===== src/rtl/branch_predictor_btb_if.sv =====
// Fetch/resolve-side bundle for the branch predictor: lookup request and
// prediction, resolved-branch update, global flush and mispredict statistics.
interface branch_predictor_btb_if #(
    parameter int ADDRESS_LEN = 12,
    parameter int STAT_BITS   = 16
);
    logic [ADDRESS_LEN-1:0] lookup_pc;
    logic                   pred_hit;
    logic                   pred_taken;
    logic [ADDRESS_LEN-1:0] pred_target;
    logic                   upd_en;
    logic [ADDRESS_LEN-1:0] upd_pc;
    logic                   upd_taken;
    logic [ADDRESS_LEN-1:0] upd_target;
    logic                   upd_mispredict;
    logic                   flush_all;
    logic [STAT_BITS-1:0]   misp_cnt;

    // Pipeline side: drives lookups and resolved branches, consumes predictions.
    modport master (
        output lookup_pc, upd_en, upd_pc, upd_taken, upd_target, upd_mispredict, flush_all,
        input  pred_hit, pred_taken, pred_target, misp_cnt
    );

    // Predictor side.
    modport slave (
        input  lookup_pc, upd_en, upd_pc, upd_taken, upd_target, upd_mispredict, flush_all,
        output pred_hit, pred_taken, pred_target, misp_cnt
    );
endinterface


===== src/rtl/branch_predictor_btb.sv =====
// Direct-mapped branch target buffer with per-entry saturating direction
// counters. Lookup is combinational (feeds the IF next-PC mux); updates from
// the resolve stage land on the clock edge with no bypass to the lookup path.
module branch_predictor_btb #(
    parameter int ADDRESS_LEN = 12,
    parameter int IDX_BITS    = 4,
    parameter int CTR_BITS    = 2,
    parameter int STAT_BITS   = 16
) (
    input  logic                    clk,
    input  logic                    rst,
    branch_predictor_btb_if.slave   bus
);
    localparam int ENTRIES  = 2 ** IDX_BITS;
    localparam int TAG_BITS = ADDRESS_LEN - IDX_BITS;

    // Counter encodings: MSB set means "predict taken".
    localparam logic [CTR_BITS-1:0] CTR_MAX     = '1;
    localparam logic [CTR_BITS-1:0] CTR_WEAK_T  = CTR_BITS'(1 << (CTR_BITS - 1));
    localparam logic [CTR_BITS-1:0] CTR_WEAK_NT = CTR_WEAK_T - 1'b1;

    logic                   entry_valid  [ENTRIES];
    logic [TAG_BITS-1:0]    entry_tag    [ENTRIES];
    logic [ADDRESS_LEN-1:0] entry_target [ENTRIES];
    logic [CTR_BITS-1:0]    entry_ctr    [ENTRIES];

    logic [IDX_BITS-1:0]    lk_idx;
    logic [TAG_BITS-1:0]    lk_tag;
    logic                   lk_hit;
    logic                   lk_taken;
    logic [IDX_BITS-1:0]    upd_idx;
    logic [TAG_BITS-1:0]    upd_tag;
    logic                   upd_hit;
    logic [STAT_BITS-1:0]   misp_cnt_reg;

    // Lookup path: reads the current (pre-update) entry state.
    assign lk_idx   = bus.lookup_pc[IDX_BITS-1:0];
    assign lk_tag   = bus.lookup_pc[ADDRESS_LEN-1:IDX_BITS];
    assign lk_hit   = entry_valid[lk_idx] && (entry_tag[lk_idx] == lk_tag);
    assign lk_taken = lk_hit && entry_ctr[lk_idx][CTR_BITS-1];

    assign bus.pred_hit    = lk_hit;
    assign bus.pred_taken  = lk_taken;
    // Fall-through address wraps naturally at ADDRESS_LEN bits.
    assign bus.pred_target = lk_taken ? entry_target[lk_idx] : bus.lookup_pc + 1'b1;

    // Update path: hit detection against the entry the resolved branch maps to.
    assign upd_idx = bus.upd_pc[IDX_BITS-1:0];
    assign upd_tag = bus.upd_pc[ADDRESS_LEN-1:IDX_BITS];
    assign upd_hit = entry_valid[upd_idx] && (entry_tag[upd_idx] == upd_tag);

    genvar gi;
    generate
        for (gi = 0; gi < ENTRIES; gi++) begin : gen_entry
            logic                   valid_reg;
            logic [TAG_BITS-1:0]    tag_reg;
            logic [ADDRESS_LEN-1:0] target_reg;
            logic [CTR_BITS-1:0]    ctr_reg;
            logic                   sel;

            assign sel = bus.upd_en && (upd_idx == IDX_BITS'(gi));

            // Entry state: flush only clears valid; hit trains, taken miss allocates.
            always_ff @(posedge clk or negedge rst) begin
                if (!rst) begin
                    valid_reg  <= 1'b0;
                    tag_reg    <= '0;
                    target_reg <= '0;
                    ctr_reg    <= CTR_WEAK_NT;
                end else if (bus.flush_all) begin
                    valid_reg <= 1'b0;
                end else if (sel) begin
                    if (upd_hit) begin
                        if (bus.upd_taken) begin
                            if (ctr_reg != CTR_MAX) begin
                                ctr_reg <= ctr_reg + 1'b1;
                            end
                            target_reg <= bus.upd_target;
                        end else if (ctr_reg != '0) begin
                            ctr_reg <= ctr_reg - 1'b1;
                        end
                    end else if (bus.upd_taken) begin
                        valid_reg  <= 1'b1;
                        tag_reg    <= upd_tag;
                        target_reg <= bus.upd_target;
                        ctr_reg    <= CTR_WEAK_T;
                    end
                end
            end

            assign entry_valid[gi]  = valid_reg;
            assign entry_tag[gi]    = tag_reg;
            assign entry_target[gi] = target_reg;
            assign entry_ctr[gi]    = ctr_reg;
        end
    endgenerate

    // Mispredict statistics: saturating, independent of flush.
    always_ff @(posedge clk or negedge rst) begin
        if (!rst) begin
            misp_cnt_reg <= '0;
        end else if (bus.upd_en && bus.upd_mispredict && (misp_cnt_reg != '1)) begin
            misp_cnt_reg <= misp_cnt_reg + 1'b1;
        end
    end

    assign bus.misp_cnt = misp_cnt_reg;

endmodule

===== src/flat_wrapper.sv =====
// flat-port wrapper written by rule: the top's interface ports become plain ports
module branch_predictor_btb_flat 
#(
    parameter int ADDRESS_LEN = 12,
    parameter int IDX_BITS    = 4,
    parameter int CTR_BITS    = 2,
    parameter int STAT_BITS   = 16
)
  (clk, rst, bus_lookup_pc, bus_upd_en, bus_upd_pc, bus_upd_taken, bus_upd_target, bus_upd_mispredict, bus_flush_all, bus_pred_hit, bus_pred_taken, bus_pred_target, bus_misp_cnt);
  branch_predictor_btb_if #(.ADDRESS_LEN(ADDRESS_LEN), .STAT_BITS(STAT_BITS)) bus_i ();
  input  logic clk;
  input  logic rst;
  input wire logic [$bits(bus_i.lookup_pc)-1:0] bus_lookup_pc;
  input wire logic [$bits(bus_i.upd_en)-1:0] bus_upd_en;
  input wire logic [$bits(bus_i.upd_pc)-1:0] bus_upd_pc;
  input wire logic [$bits(bus_i.upd_taken)-1:0] bus_upd_taken;
  input wire logic [$bits(bus_i.upd_target)-1:0] bus_upd_target;
  input wire logic [$bits(bus_i.upd_mispredict)-1:0] bus_upd_mispredict;
  input wire logic [$bits(bus_i.flush_all)-1:0] bus_flush_all;
  output wire logic [$bits(bus_i.pred_hit)-1:0] bus_pred_hit;
  output wire logic [$bits(bus_i.pred_taken)-1:0] bus_pred_taken;
  output wire logic [$bits(bus_i.pred_target)-1:0] bus_pred_target;
  output wire logic [$bits(bus_i.misp_cnt)-1:0] bus_misp_cnt;
  assign bus_i.lookup_pc = bus_lookup_pc;
  assign bus_i.upd_en = bus_upd_en;
  assign bus_i.upd_pc = bus_upd_pc;
  assign bus_i.upd_taken = bus_upd_taken;
  assign bus_i.upd_target = bus_upd_target;
  assign bus_i.upd_mispredict = bus_upd_mispredict;
  assign bus_i.flush_all = bus_flush_all;
  assign bus_pred_hit = bus_i.pred_hit;
  assign bus_pred_taken = bus_i.pred_taken;
  assign bus_pred_target = bus_i.pred_target;
  assign bus_misp_cnt = bus_i.misp_cnt;
  branch_predictor_btb #(.ADDRESS_LEN(ADDRESS_LEN), .IDX_BITS(IDX_BITS), .CTR_BITS(CTR_BITS), .STAT_BITS(STAT_BITS)) u_core (.clk(clk), .rst(rst), .bus(bus_i));
endmodule

===== config.mk =====
export PLATFORM = asap7
export DESIGN_NAME = branch_predictor_btb_flat
export DESIGN_NICKNAME = d
export VERILOG_FILES = /design/src/rtl/branch_predictor_btb_if.sv /design/src/rtl/branch_predictor_btb.sv /design/src/flat_wrapper.sv
export SDC_FILE = /design/constraint.sdc
export NUM_CORES = 1
export LEC_CHECK = 0
export BUFFER_PORTS_ARGS = -buffer_cell BUFx4_ASAP7_75t_R
export CORE_ASPECT_RATIO = 0.5
export CORE_MARGIN = 3
export CORE_UTILIZATION = 25
export CORNER = TC
export DETAILED_ROUTE_END_ITERATION = 6
export GPL_TIMING_DRIVEN = 0
export PLACE_DENSITY_LB_ADDON = 0.25
export SLEW_MARGIN = 10
export SYNTH_ARGS = -nofsm -noshare
export SYNTH_HDL_FRONTEND = slang
export SYNTH_SLANG_ARGS = --single-unit

===== constraint.sdc =====
# times in ps, capacitances in fF
create_clock -name clk -period 500 [get_ports clk]
set_input_delay 75 -clock clk [delete_from_list [all_inputs] [get_ports clk]]
set_output_delay 75 -clock clk [all_outputs]
set_load 2 [all_outputs]

Word-level counts from Yosys, hierarchy flattened
Index checks and enable logic that the tools add are counted.
{"block": "word_totals", "inputBits": 42, "word_cells": 410, "output_inout_bits": 30, "reg_bits": 384}
{"block": "classes", "muxes": 118, "add_sub_neg": 34, "bitwise": 4, "magnitude_cmp": 2, "n_eq_ne": 51, "n_reduce_logical": 136}
{"operator": "two-way mux 2 bit", "n": 67}
{"operator": "nonzero test 2 bit", "n": 50}
{"operator": "AND reduction 3 bit", "n": 32}
{"operator": "AND reduction 5 bit", "n": 16}
{"operator": "binary-select mux 8 bit (select 4 bit)", "n": 2}
{"operator": "AND reduction 4 bit", "n": 16}
{"operator": "binary-select mux 12 bit (select 4 bit)", "n": 1}
{"operator": "!= test 3 bit (second input constant)", "n": 16}
{"operator": "two-way mux 1 bit", "n": 38}
{"operator": "two-way mux 12 bit", "n": 3}
{"operator": "!= test 2 bit (second input constant)", "n": 17}
{"operator": "adder 2 x 1 -> 2 bit (second input constant)", "n": 16}
{"operator": "== test 4 bit (second input constant)", "n": 8}
{"operator": "two-way mux 8 bit", "n": 4}
{"operator": "subtractor 2 x 1 -> 2 bit (second input constant)", "n": 16}
{"operator": "logical AND 1 bit", "n": 21}
{"operator": "adder 16 x 1 -> 16 bit (second input constant)", "n": 1}
{"operator": "== test 4 x 3 -> 1 bit (second input constant)", "n": 4}
{"operator": "== test 8 bit", "n": 2}
{"operator": "!= test 16 bit (second input constant)", "n": 1}
{"operator": "adder 12 x 1 -> 12 bit (second input constant)", "n": 1}
{"operator": ">= comparator 5 bit (second input constant)", "n": 2}
{"operator": "NOT 4 -> 5 bit", "n": 2}
{"operator": "binary-select mux 1 bit (select 4 bit)", "n": 2}
{"operator": "5 further kinds", "n": 7}

Longest topological paths before layout
Gate-level depths: netlist of the first run.
{"block": "depth", "word_depth": 9, "ltp_mapped": 14, "depth_no_buf": 8}

Worst setup path after synthesis of the first run
OpenSTA, ideal clock, no wires.
{"block": "synth_timing", "kind": "input -> output", "start": "input port bus_lookup_pc[0]", "end": "output port bus_pred_target[11]", "path_buffers": 4, "t_arrival_ps": 418.7, "cell_stages": 10, "slack_ps": 6.3, "required_time_ps": 425.0, "cell_sequence": "BUFx2 -> BUFx2 -> BUFx2 -> OA211x2 -> OR3x1 -> NAND3x1 -> AND5x1 -> BUFx2 -> AND3x1 -> OA21x2"}
{"block": "synth_between", "elab_chain_len": 8, "word_cells_on_any_way": 18, "classes_between": "1 x add/sub; 1 x eq/ne; 13 x mux; 1 x bitwise; 2 x reduce/logical"}
{"item": "start, declared", "line": "flat_wrapper.sv:13", "text": "input wire logic [$bits(bus_i.lookup_pc)-1:0] bus_lookup_pc;"}
{"item": "NOT 4 -> 5 bit (implied by the code)", "line": "branch_predictor_btb.sv:39, branch_predictor_btb.sv:40, branch_predictor_btb.sv:45"}
{"item": "binary-select mux 8 bit (select 4 bit)", "line": "branch_predictor_btb.sv:39", "text": "assign lk_hit = entry_valid[lk_idx] && (entry_tag[lk_idx] == lk_tag);"}
{"item": "two-way mux 8 bit (implied by the code) (2 in series)", "line": "branch_predictor_btb.sv:39"}
{"item": "== test 8 bit", "line": "branch_predictor_btb.sv:39"}
{"item": "logical AND 1 bit", "line": "branch_predictor_btb.sv:39"}
{"item": "logical AND 1 bit", "line": "branch_predictor_btb.sv:40", "text": "assign lk_taken = lk_hit && entry_ctr[lk_idx][CTR_BITS-1];"}
{"item": "two-way mux 12 bit *", "line": "branch_predictor_btb.sv:45", "text": "assign bus.pred_target = lk_taken ? entry_target[lk_idx] : bus.lookup_pc + 1'b1;"}
{"item": "end, declared", "line": "flat_wrapper.sv:22", "text": "output wire logic [$bits(bus_i.pred_target)-1:0] bus_pred_target;"}
Mark *: on every way between the ends. The rest lies on a longest branch, timed or not. The select of a mux whose other input is x is not followed.

Final worst setup path of the first run
{"block": "layout_timing", "start": "input port bus_lookup_pc[1]", "end": "output port bus_pred_target[2]"}
The elaborated chain is that of the path after synthesis.

==> results of run 1 <==
==> per-layer routing <==
metal | wire length, microns | vias to the layer above
M4 | 1880 | 356
M1 | - | 11300
M7 | 0 | -
M6 | 7 | 2
M3 | 7120 | 3025
M5 | 779 | 14
M2 | 5660 | 19700
==> power breakdown <==
part	switching [mW]	total, mW	internal [mW]
sequential	0.125	1.06	0.931
combinational	0.529	0.973	0.444
clock	0.366	0.877	0.511
==> stage by stage <==
| step | setup WS, ps | power [mW] | hold WS [ps] | utilization, % | setup TNS [ps] |
|---|---|---|---|---|---|
| floorplan | 6.28 | 1.77 | 48.3 | - | 0 |
| global placement | -189 | 1.99 | 60.2 | 27.5 | -7638 |
| detailed placement | -100 | 1.99 | 60.9 | 27.6 | -2614 |
| CTS | -53.3 | 2.88 | 1.53 | 28.6 | -674 |
| global route | -54.3 | 2.98 | 2.97 | 28.8 | -687 |
| finish | -49.4 | 2.91 | 3.47 | 28.8 | -616 |
==> critical path: stages <==
cell and delay [ps]:
BUFx4 26, BUFx2 39, BUFx4f 38, OA211x2 37, OR3x1 43, NAND3x1 30, AND4x1 39, AND5x2 43
BUFx6f 25, AND3x4 28, OA21x2 23, BUFx6f 17
==> cell families after synthesis <==
logic type / synth area share, %
buf+inv: 9.33
other cells: 0.0112
xor+xnor: 1.02
flops: 37.2
simple gates: 25.0
compound gates: 27.5
==> worst max-delay path by stage <==
stage | endpoint | depth (start not counted)
2_1_floorplan | bus_pred_target[11] | 10
3_3_place_gp | u_core.gen_entry[14].ctr_reg[0] | 1
3_5_place_dp | bus_pred_target[5] | 12
4_1_cts | bus_pred_target[2] | 10
5_1_grt | bus_pred_target[4] | 11
6_report | bus_pred_target[2] | 12
==> final cells by class <==
type	instances	area (sq um)
repair buffers	99	12.2
fillers	7137	1100
plain buffers	308	25.4
multi-input cells	2071	211
clock inverters	8	1.05
flip-flops and latches	384	146
tie cells	384	16.8
well taps	308	8.98
clock buffers	32	11.2
inverters	270	11.8
==> placed cells by master, fill, tap and decap left out, types with 67 or more instances in the layout <==
master / n
AO21x1: 384
DFFASRHQNx1: 384
TIEHIx1: 384
INVx1: 268
NAND2x1: 262
BUFx2: 242
OA211x2: 223
AND2x2: 201
NOR2x1: 165
AND4x1: 142
AO32x1: 124
AND3x1: 99
OR3x1: 71
BUFx3: 67
==> timing repair <==
item / CTS / global route
gates resized for setup: 63 / 16
hold buffers: 1 / 0
pin swaps: 20 / 16
endpoints found under the setup margin: 14 / 14
hold endpoints to repair: 25 / 0
cloned: 3 / 1
setup buffers: 10 / 20
==> metrics.md, run 1 <==
| Metric | Value |
|---|---|
| Outcome | `finished with violations` |
| Failing checks | `negative setup slack` |
| Worst EP arrival | `474 ps` |
| RSZ-0062 raised after global routing | `true` |
| Tmin final | `between 500 and 600 ps` |
| Most common library cells after synthesis | `AO21x1, DFFASRHQNx1, INVx1, BUFx2, NAND2x1` |
| DRT Pass-1 Iters | `4` |
| Leading post-synthesis cells by cell area | `DFFASRHQNx1, AO21x1, OA211x2` |
| Max Clk Rate | `1820 MHz` |
| Area share of the largest cell type after synthesis | `between 30% and 40%` |
| Die width | `62.0 microns` |
| Yosys cell types | `between 40 and 50` |
| Overflow after GRT | `0` |
| Leading area contributor after synthesis | `DFFASRHQNx1` |
| CP Max Fanout | `10` |
| Static leakage | `approximately 340 nW` |
| FF-to-FF path depth | `12` |
| IO Pins | `72` |
| Synth Area per Inst | `0.129 sq um` |
| Worst hold path class | `in -> async` |
| Largest register FFs | `192` |
| Primary FF master, synth | `DFFASRHQNx1` |
| Ys Warns | `1` |
| Final HPWL DP | `approximately 12000 microns` |
| Final wirelength | `15400 microns` |
| Critical path data required time | `~430 ps` |
| Die Span Y | `34.0 microns` |
| Ant. Diodes | `0` |
| DRC | `0` |
| Syn Std Cell Area | `between 300 and 400 sq um` |
| Design area | `between 400 and 500 sq um` |
| Iteration-0 DRC Markers | `approximately 1100` |
| Final slew viol count | `0` |
| Max clock buf depth | `3` |
| Grt peak-use layer | `M2` |
| Power density cells | `6550 nW/um^2` |
| Max cap viols | `0` |
| Largest net degree at the start of global routing | `between 100 and 150` |
| Initial Util | `about a quarter` |
| Vias in the first global route | `roughly 28000` |
| GR Util M3 | `approximately 16%` |
| Worst-path clk slew | `between 15 and 20 ps` |
| Via density | `~8.9` |
| Worst skew pair latency | `about 91 ps` |
| I/O Buffers | `60` |
| Synthesized flop and latch total | `384` |
| R2R Setup Slk | `between 15 and 20 ps` |
| GRT Resource Usage Total | `under 10%` |
| CTS tree | `done` |
| Die area | `2110 sq um` |
| Endpoints failing setup | `14` |
| Clock root cell | `BUFx16f` |
| CP startpoint | `bus_lookup_pc[1]` |
| Max Clock Skew | `~14 ps` |
| CTS Sinks | `between 300 and 400` |
| Area of placed instances | `425 sq um` |
| Final hold viol count | `0` |
| Core footprint | `~1500 sq um` |
| Htree depth | `1` |
| Reg2reg end | `u_core.gen_entry[5].ctr_reg[1]` |
| Area delta synth->final | `13.3%` |
| Final std cells w/o fill | `between 3000 and 4000` |
| Asr flop ratio synth | `100%` |
| M2 Track Usage GR | `between 10% and 20%` |
| Register area share after synthesis | `between 30% and 40%` |
| Final worst-path cycle share | `110%` |
| Total CTS buffers | `23` |
| Synth Instances | `3033` |
| First-pass GRT wire length | `~21000 microns` |
| Via count | `approximately 34000` |
| VDD IR-drop max | `around 3.2 mV` |
| Tightest Pin Transition | `roughly 260 ps` |
| Max-slew headroom | `20.2%` |
| Endpoint type of the worst setup path | `primary output` |
| Share of cells above drive strength 1 | `roughly 30%` |
| Fin nets | `between 3000 and 4000` |
| Crit Path Class | `in -> out` |
| WL per Instance | `roughly 4.0 microns` |
| Placed Cells | `about 3800` |
| DRT antenna net count | `0` |
| GP Congestion | `between 0.6 and 0.7` |
| Critical path launch point type | `primary input` |
| Rows | `between 100 and 150` |
| M4 usage | `2.67%` |
| Fin worst setup slack | `-49.4 ps` |
| Reg-to-Reg Start | `u_core.gen_entry[15].tag_reg[3]` |
(Power assumes the default switching activity.)
==> inputs of run 2 (changes only) <==
--- a/config.mk
+++ b/config.mk
@@ -13,6 +13,7 @@
 export DETAILED_ROUTE_END_ITERATION = 6
 export GPL_TIMING_DRIVEN = 0
 export PLACE_DENSITY_LB_ADDON = 0.25
+export SETUP_SLACK_MARGIN = 40.0
 export SLEW_MARGIN = 10
 export SYNTH_ARGS = -nofsm -noshare
 export SYNTH_HDL_FRONTEND = slang
==> run 2 against run 1 <==
  * The flow still finishes with violations (negative setup slack)
  * Cell count up 0.13%
  * Worst setup slack improved by 2.8 ps
  * Maximum frequency up 0.52%
  * Clock power shrank 2%
  * Routed wire length rose by 0.41%
==> metrics.md, run 2 (synthesized netlist as in run 1, its figures left out) <==
| Metric | Value |
|---|---|
| Static leakage | `339 nW (+1.2%)` |
| Sequential power share | `36.5% (+0.2 points)` |
| RSZ-0062 raised after global routing | `true` |
| Worst-path clk slew | `18 ps (+2 ps)` |
| Largest register FFs | `192 (unchanged)` |
| P_sw | `1.02 mW (-0.30%)` |
| Critical path data required time | `425 ps (about the same)` |
| Overflow after GRT | `0 (unchanged)` |
| Critical path launch point type | `register` |
| Power density cells | `6500 nW/um^2 (-0.70%)` |
| Placed Cells | `3788 (+0.026%)` |
| Comb pwr share | `33.9% (+0.4 points)` |
| Fill cells | `7115 (-0.31%)` |
| Tmin final | `547 ps (-2.82 ps)` |
| Wire length on M3 | `7290 microns (+2.5%)` |
| Total CTS buffers | `23 (unchanged)` |
| Worst EP arrival | `472 ps (-3 ps)` |
| VDD IR-drop max | `3.51 mV (+8.4%)` |
| Max Clk Rate | `1830 MHz (+0.52%)` |
| Final std cells w/o fill | `3869 (+0.13%)` |
| Failing checks | `negative setup slack` |
| IO Pins | `72 (unchanged)` |
| Cell-internal power | `1.88 mW (-0.48%)` |
| CP Max Fanout | `5 (-5)` |
| DRC | `0 (unchanged)` |
| Final worst-path cycle share | `109% (-0.56 points)` |
| Final wirelength | `15500 microns (+0.41%)` |
| Die Span Y | `34.0 microns (unchanged)` |
| I/O Buffers | `60 (unchanged)` |
| Core footprint | `1540 sq um (unchanged)` |
| Htree depth | `1 (unchanged)` |
| Max-slew headroom | `12.6% (-7.6 points)` |
| Outcome | `finished with violations` |
| Clk network pwr share | `29.6% (-0.6 points)` |
| CTS Sinks | `384 (unchanged)` |
| Area delta synth->final | `13.6%` |
| Hold Worst Slack | `2.26 ps (-1.20 ps)` |
| Endpoints failing setup | `14 (unchanged)` |
| Initial Util | `25.4% (unchanged)` |
| Leading cell types in the layout, fill and taps excluded | `AO21x1, DFFASRHQNx1, TIEHIx1` |
| WL per Instance | `4.01 microns (+0.28%)` |
| DP Worst Slack | `-64.5 ps (+35.7 ps)` |
| Endpoint type of the worst setup path | `primary output` |
| Switching part of the total | `35.2% (+0.041 points)` |
| Via density | `9.00 (+1.0%)` |
| Tightest Pin Transition | `280 ps (+24.2 ps)` |
| Largest net degree at the start of global routing | `100 (-7.4%)` |
| M4 WL | `1770 microns (-5.4%)` |
| Max cap viols | `0 (unchanged)` |
| Die width | `62.0 microns (unchanged)` |
| CTS tree | `done` |
| Vias in the first global route | `28600 (+1.0%)` |
| DRT antenna net count | `0 (unchanged)` |
| Worst hold path class | `in -> async` |
| GRT Resource Usage Total | `8.35% (+0.026 points)` |
| Via count | `34800 (+1.2%)` |
| Fin nets | `3589 (+0.17%)` |
| Layout Utilization | `28.9% (+0.082 points)` |
| Max Clock Skew | `11.9 ps (-1.69 ps)` |
| Crit Path Class | `reg -> out` |
| Final HPWL DP | `11500 microns (+0.28%)` |
| Ant. Diodes | `0 (unchanged)` |
| First-pass GRT wire length | `20900 microns (+0.44%)` |
| DRT Pass-1 Iters | `5 (+1)` |
| Max clock buf depth | `3 (unchanged)` |
| Iteration-0 DRC Markers | `942 (-16%)` |
| Die area | `2110 sq um (unchanged)` |
| Final hold viol count | `0 (unchanged)` |
| GP Congestion | `0.657 (+0.67%)` |
| DRT M2 WL | `5720 microns (+1.2%)` |
| Design Power | `2.89 mW (-0.42%)` |
| Clock root cell | `BUFx16f` |
| Rows | `102 (unchanged)` |
| Worst skew pair latency | `90 ps (about the same)` |
| Fin worst setup slack | `-46.6 ps (+2.82 ps)` |
| Share of cells above drive strength 1 | `30.0% (+0.15 points)` |
| Final slew viol count | `0 (unchanged)` |
==> run 2: cell count changes in the layout (fill, tap and decap cells not counted), moves of 2 or more <==
| cell | before | now |
|---|---|---|
| BUFx8 | 2 | 4 |
| BUFx12f | 6 | 8 |
| INVx4 | 0 | 3 |
| BUFx3 | 67 | 74 |
| BUFx6f | 23 | 37 |
| BUFx2 | 242 | 226 |
| BUFx10 | 5 | 2 |
==> run 2: final timing paths <==
kind                            cells after the start  slack (ps)                            endpoint                       startpoint
worst max register to register                     11          40      u_core.gen_entry[7].tag_reg[5]   u_core.gen_entry[7].tag_reg[6]
max in group asynchronous                           4         228  u_core.gen_entry[15].target_reg[9]                              rst
worst min register to register                      1          60     u_core.gen_entry[14].ctr_reg[1]  u_core.gen_entry[14].ctr_reg[1]
worst min-delay path                                2           2     u_core.gen_entry[11].tag_reg[3]                              rst
worst max-delay path                               10         -47                  bus_pred_target[2]  u_core.gen_entry[11].tag_reg[3]
min in group clk                                    2          17      u_core.gen_entry[11].valid_reg                    bus_flush_all
==> run 2: metal layers <==
metal / part of all wire (%) / vias up / GRT usage, %
M7: 0 / - / 0
M6: 0.18 / 0 / 0.0949
M5: 4.4 / 8 / 2.21
M4: 11 / 359 / 2.30
M3: 47 / 2993 / 16.8
M2: 37 / 20100 / 19.2
M1: - / 11400 / -
==> run 2: worst max-delay path, cell delays in order (launching register included) <==
cell and delay, ps:
DFFASRHQNx1 74, NAND2x1 12, OA211x2 45, OA211x2 34, OR4x1 50, AOI211x1 23
AND5x2 45, BUFx6f 25, AND3x4 29, OA21x2 23, BUFx6f 17
==> run 2: area by class of cell <==
cell class	count	area [sq um]	area share [%]
Clock inverter	9	1.09	0.246
Inverter	270	11.9	2.66
Tie cell	384	16.8	3.77
Tap cell	308	8.98	2.02
Sequential cell	384	146	32.7
Multi-Input combinational cell	2071	211	47.3
Clock buffer	30	10.9	2.45
Buffer	308	26.4	5.93
Timing Repair Buffer	105	12.8	2.87
==> run 2: through the flow <==
stage | cell area [sq um] | TNS, ps
floorplan | 409 | 0
global placement | 424 | -9552
detailed placement | 426 | -1754
CTS | 443 | -563
global route | 445 | -630
finish | 445 | -560
==> run 2: power groups by stage <==
stage / combinational, mW / clock (mW) / sequential, mW
after floorplan: 0.726 / 0 / 1.05
after global placement: 0.910 / 0 / 1.08
after detailed placement: 0.919 / 0 / 1.08
after CTS: 0.956 / 0.863 / 1.06
after global routing: 1.01 / 0.891 / 1.06
final: 0.981 / 0.857 / 1.06
==> run 2: what timing repair did <==
item | CTS | global route
gates cloned | 4 | 2
setup buffers | 26 | 9
pin swaps | 28 | 11
hold buffers | 1 | 0
gates resized for setup | 47 | 39
hold endpoints to repair | 29 | 0
setup endpoints to repair | 14 | 123
==> inputs of run 3 (changes only) <==
--- a/config.mk
+++ b/config.mk
@@ -7,7 +7,7 @@
 export LEC_CHECK = 0
 export BUFFER_PORTS_ARGS = -buffer_cell BUFx4_ASAP7_75t_R
 export CORE_ASPECT_RATIO = 0.5
-export CORE_MARGIN = 3
+export CORE_MARGIN = 2
 export CORE_UTILIZATION = 25
 export CORNER = TC
 export DETAILED_ROUTE_END_ITERATION = 6
==> run 3 against run 2 <==
  * The run still ends with negative setup slack unresolved
  * First-iteration DRC count grew 14%
  * Sequential power is essentially flat
  * Clock-buffer cell count grew 4
  * Sequential cell count is the same
  * Via count is essentially flat
  * Maximum frequency grew 0.54%
  * Critical endpoint is now bus_pred_target[9]
  * Largest power group unchanged
==> metrics.md, run 3 (synthesized netlist as in run 1, its figures left out) <==
| Metric | Value |
|---|---|
| I/O Buffers | `60 (unchanged)` |
| Crit Path Class | `in -> out` |
| GR Util M3 | `17.9% (+1.2 points)` |
| Vias in the first global route | `28400 (-0.55%)` |
| Via density | `8.95 (-0.54%)` |
| Outcome | `finished with violations` |
| GRT Resource Usage Total | `9.09% (+0.74 points)` |
| Die width | `60.0 microns (-3.2%)` |
| First-pass GRT wire length | `20800 microns (-0.54%)` |
| Reg-to-Reg Start | `u_core.gen_entry[7].tag_reg[6]` |
| Total CTS buffers | `23 (unchanged)` |
| Power density cells | `6490 nW/um^2 (-0.26%)` |
| Tmin final | `544 ps (-2.93 ps)` |
| Critical path launch point type | `primary input` |
| Share of cells above drive strength 1 | `30.4% (+0.45 points)` |
| Final worst-path cycle share | `109% (-0.59 points)` |
| Hold Worst Slack | `6.85 ps (+4.59 ps)` |
| DRC | `0 (unchanged)` |
| CP startpoint | `bus_lookup_pc[1]` |
| Failing checks | `negative setup slack` |
| Max Clock Skew | `9.78 ps (-2.15 ps)` |
| Endpoints failing setup | `14 (unchanged)` |
| WL per Instance | `3.97 microns (-0.85%)` |
| Initial Util | `25.2% (-0.22 points)` |
| Worst EP arrival | `469 ps (-3 ps)` |
| Fin worst setup slack | `-43.7 ps (+2.93 ps)` |
| Largest net degree at the start of global routing | `101 (+1.0%)` |
| DRT antenna net count | `0 (unchanged)` |
| Critical path data required time | `425 ps (about the same)` |
| Max Clk Rate | `1840 MHz (+0.54%)` |
| Rows | `103 (+0.98%)` |
| Area delta synth->final | `14.3%` |
| Die Span Y | `32.0 microns (-5.9%)` |
| Core footprint | `1550 sq um (+0.88%)` |
| GP Congestion | `0.651 (-0.88%)` |
| Leading cell types in the layout, fill and taps excluded | `AO21x1, DFFASRHQNx1, TIEHIx1` |
| Final slew viol count | `0 (unchanged)` |
| Endpoint type of the worst setup path | `primary output` |
| Final std cells w/o fill | `3892 (+0.59%)` |
| Max-slew headroom | `7.05% (-5.6 points)` |
| Overflow after GRT | `0 (unchanged)` |
| Worst-path clk slew | `15 ps (-3 ps)` |
| Iteration-0 DRC Markers | `1073 (+14%)` |
| Grt peak-use layer | `M2` |
| Tightest Pin Transition | `297 ps (+17.8 ps)` |
| Final wirelength | `15500 microns (-0.26%)` |
| Worst hold path class | `in -> async` |
| Final HPWL DP | `11500 microns (-0.52%)` |
| Htree depth | `1 (unchanged)` |
| Final hold viol count | `0 (unchanged)` |
| Die area | `1920 sq um (-8.9%)` |
| Max clock buf depth | `3 (unchanged)` |
| M4 usage | `2.57% (+0.27 points)` |
| CP Max Fanout | `10 (+5)` |
| Worst skew pair latency | `89 ps (about the same)` |
| VDD IR-drop max | `3.37 mV (-4.0%)` |
| CTS tree | `done` |
| Static leakage | `346 nW (+2.0%)` |
| Layout Utilization | `28.8% (-0.070 points)` |
| Setup_tns | `-526 ps (+33.8 ps)` |
| Clock root cell | `BUFx16f` |
| CTS Sinks | `384 (unchanged)` |
| Largest register FFs | `192 (unchanged)` |
| Ant. Diodes | `0 (unchanged)` |
| Design Power | `2.90 mW (+0.38%)` |
| Max cap viols | `0 (unchanged)` |
| IO Pins | `72 (unchanged)` |
| M2 Track Usage GR | `21.3% (+2.1 points)` |
| Via count | `34800 (+0.052%)` |
| Placed Cells | `3791 (+0.079%)` |
| DRT Pass-1 Iters | `4 (-1)` |
| Fill cells | `7197 (+1.2%)` |
| RSZ-0062 raised after global routing | `true` |
| Fin nets | `3607 (+0.50%)` |
## run 3: cell count changes in the layout (fill, tap and decap cells not counted), moves of 2 or more
cell,previous run,this run
BUFx3,74,80
BUFx6f,37,40
BUFx12f,8,12
BUFx8,4,2
BUFx4f,19,28
INVx3,4,2
## run 3: final timing paths
| path | end | slack, ps | cells after the start |
|---|---|---|---|
| min in group clk | u_core.gen_entry[11].valid_reg | 12 | 2 |
| worst max register to register | u_core.gen_entry[4].tag_reg[4] | 31 | 14 |
| worst max-delay path | bus_pred_target[9] | -44 | 11 |
| max in group asynchronous | u_core.gen_entry[3].target_reg[8] | 223 | 4 |
| worst min-delay path | u_core.gen_entry[4].tag_reg[7] | 7 | 2 |
| worst min register to register | u_core.gen_entry[8].ctr_reg[1] | 60 | 1 |
## run 3: cell type report
cell class | instances | area [sq um] | area share, %
multi-input cells | 2071 | 211 | 47.0
flip-flops and latches | 384 | 146 | 32.5
plain buffers | 308 | 26.9 | 6.01
tie cells | 384 | 16.8 | 3.75
repair buffers | 123 | 15.0 | 3.36
inverters | 270 | 11.9 | 2.65
clock buffers | 34 | 11.1 | 2.48
well taps | 311 | 9.07 | 2.03
clock inverters | 7 | 0.948 | 0.212
## run 3: per-stage QoR
| stage | cell area [sq um] | setup WS [ps] |
|---|---|---|
| 2_1_floorplan | 409 | 40.8 |
| 3_3_place_gp | 424 | -237 |
| 3_5_place_dp | 426 | -61.2 |
| 4_1_cts | 442 | -47.4 |
| 5_1_grt | 448 | -49.5 |
| 6_report | 448 | -43.7 |
## run 3: power breakdown
group | total [mW] | switching, mW | leakage [nW] | internal, mW
sequential | 1.06 | 0.125 | 66.3 | 0.931
clock | 0.860 | 0.359 | 18.7 | 0.500
combinational | 0.989 | 0.534 | 261 | 0.454
total | 2.90 | 1.02 | 346 | 1.89
## run 3: what timing repair did
| action | in CTS | in global routing |
|---|---|---|
| gates resized for setup | 63 | 61 |
| endpoints found under the setup margin | 14 | 124 |
| endpoints found under the hold margin | 35 | 0 |
| pin swaps | 31 | 32 |
| gates cloned | 3 | 6 |
| hold buffers | 1 | 0 |
| setup buffers | 19 | 31 |
## run 3: routing by layer
layer	routed length, microns	vias to the layer above
M7	0	-
M6	9	0
M5	689	6
M4	1820	351
M3	7240	3067
M2	5700	20000
M1	-	11400
## run 3: worst max-delay path: stages
cell and delay (ps):
BUFx4 26, BUFx2 41, BUFx4f 39, BUFx2 38
BUFx2 41, OA211x2 43, OR3x1 31, OA211x2 38
AO21x1 33, OA21x2 32, BUFx6f 18
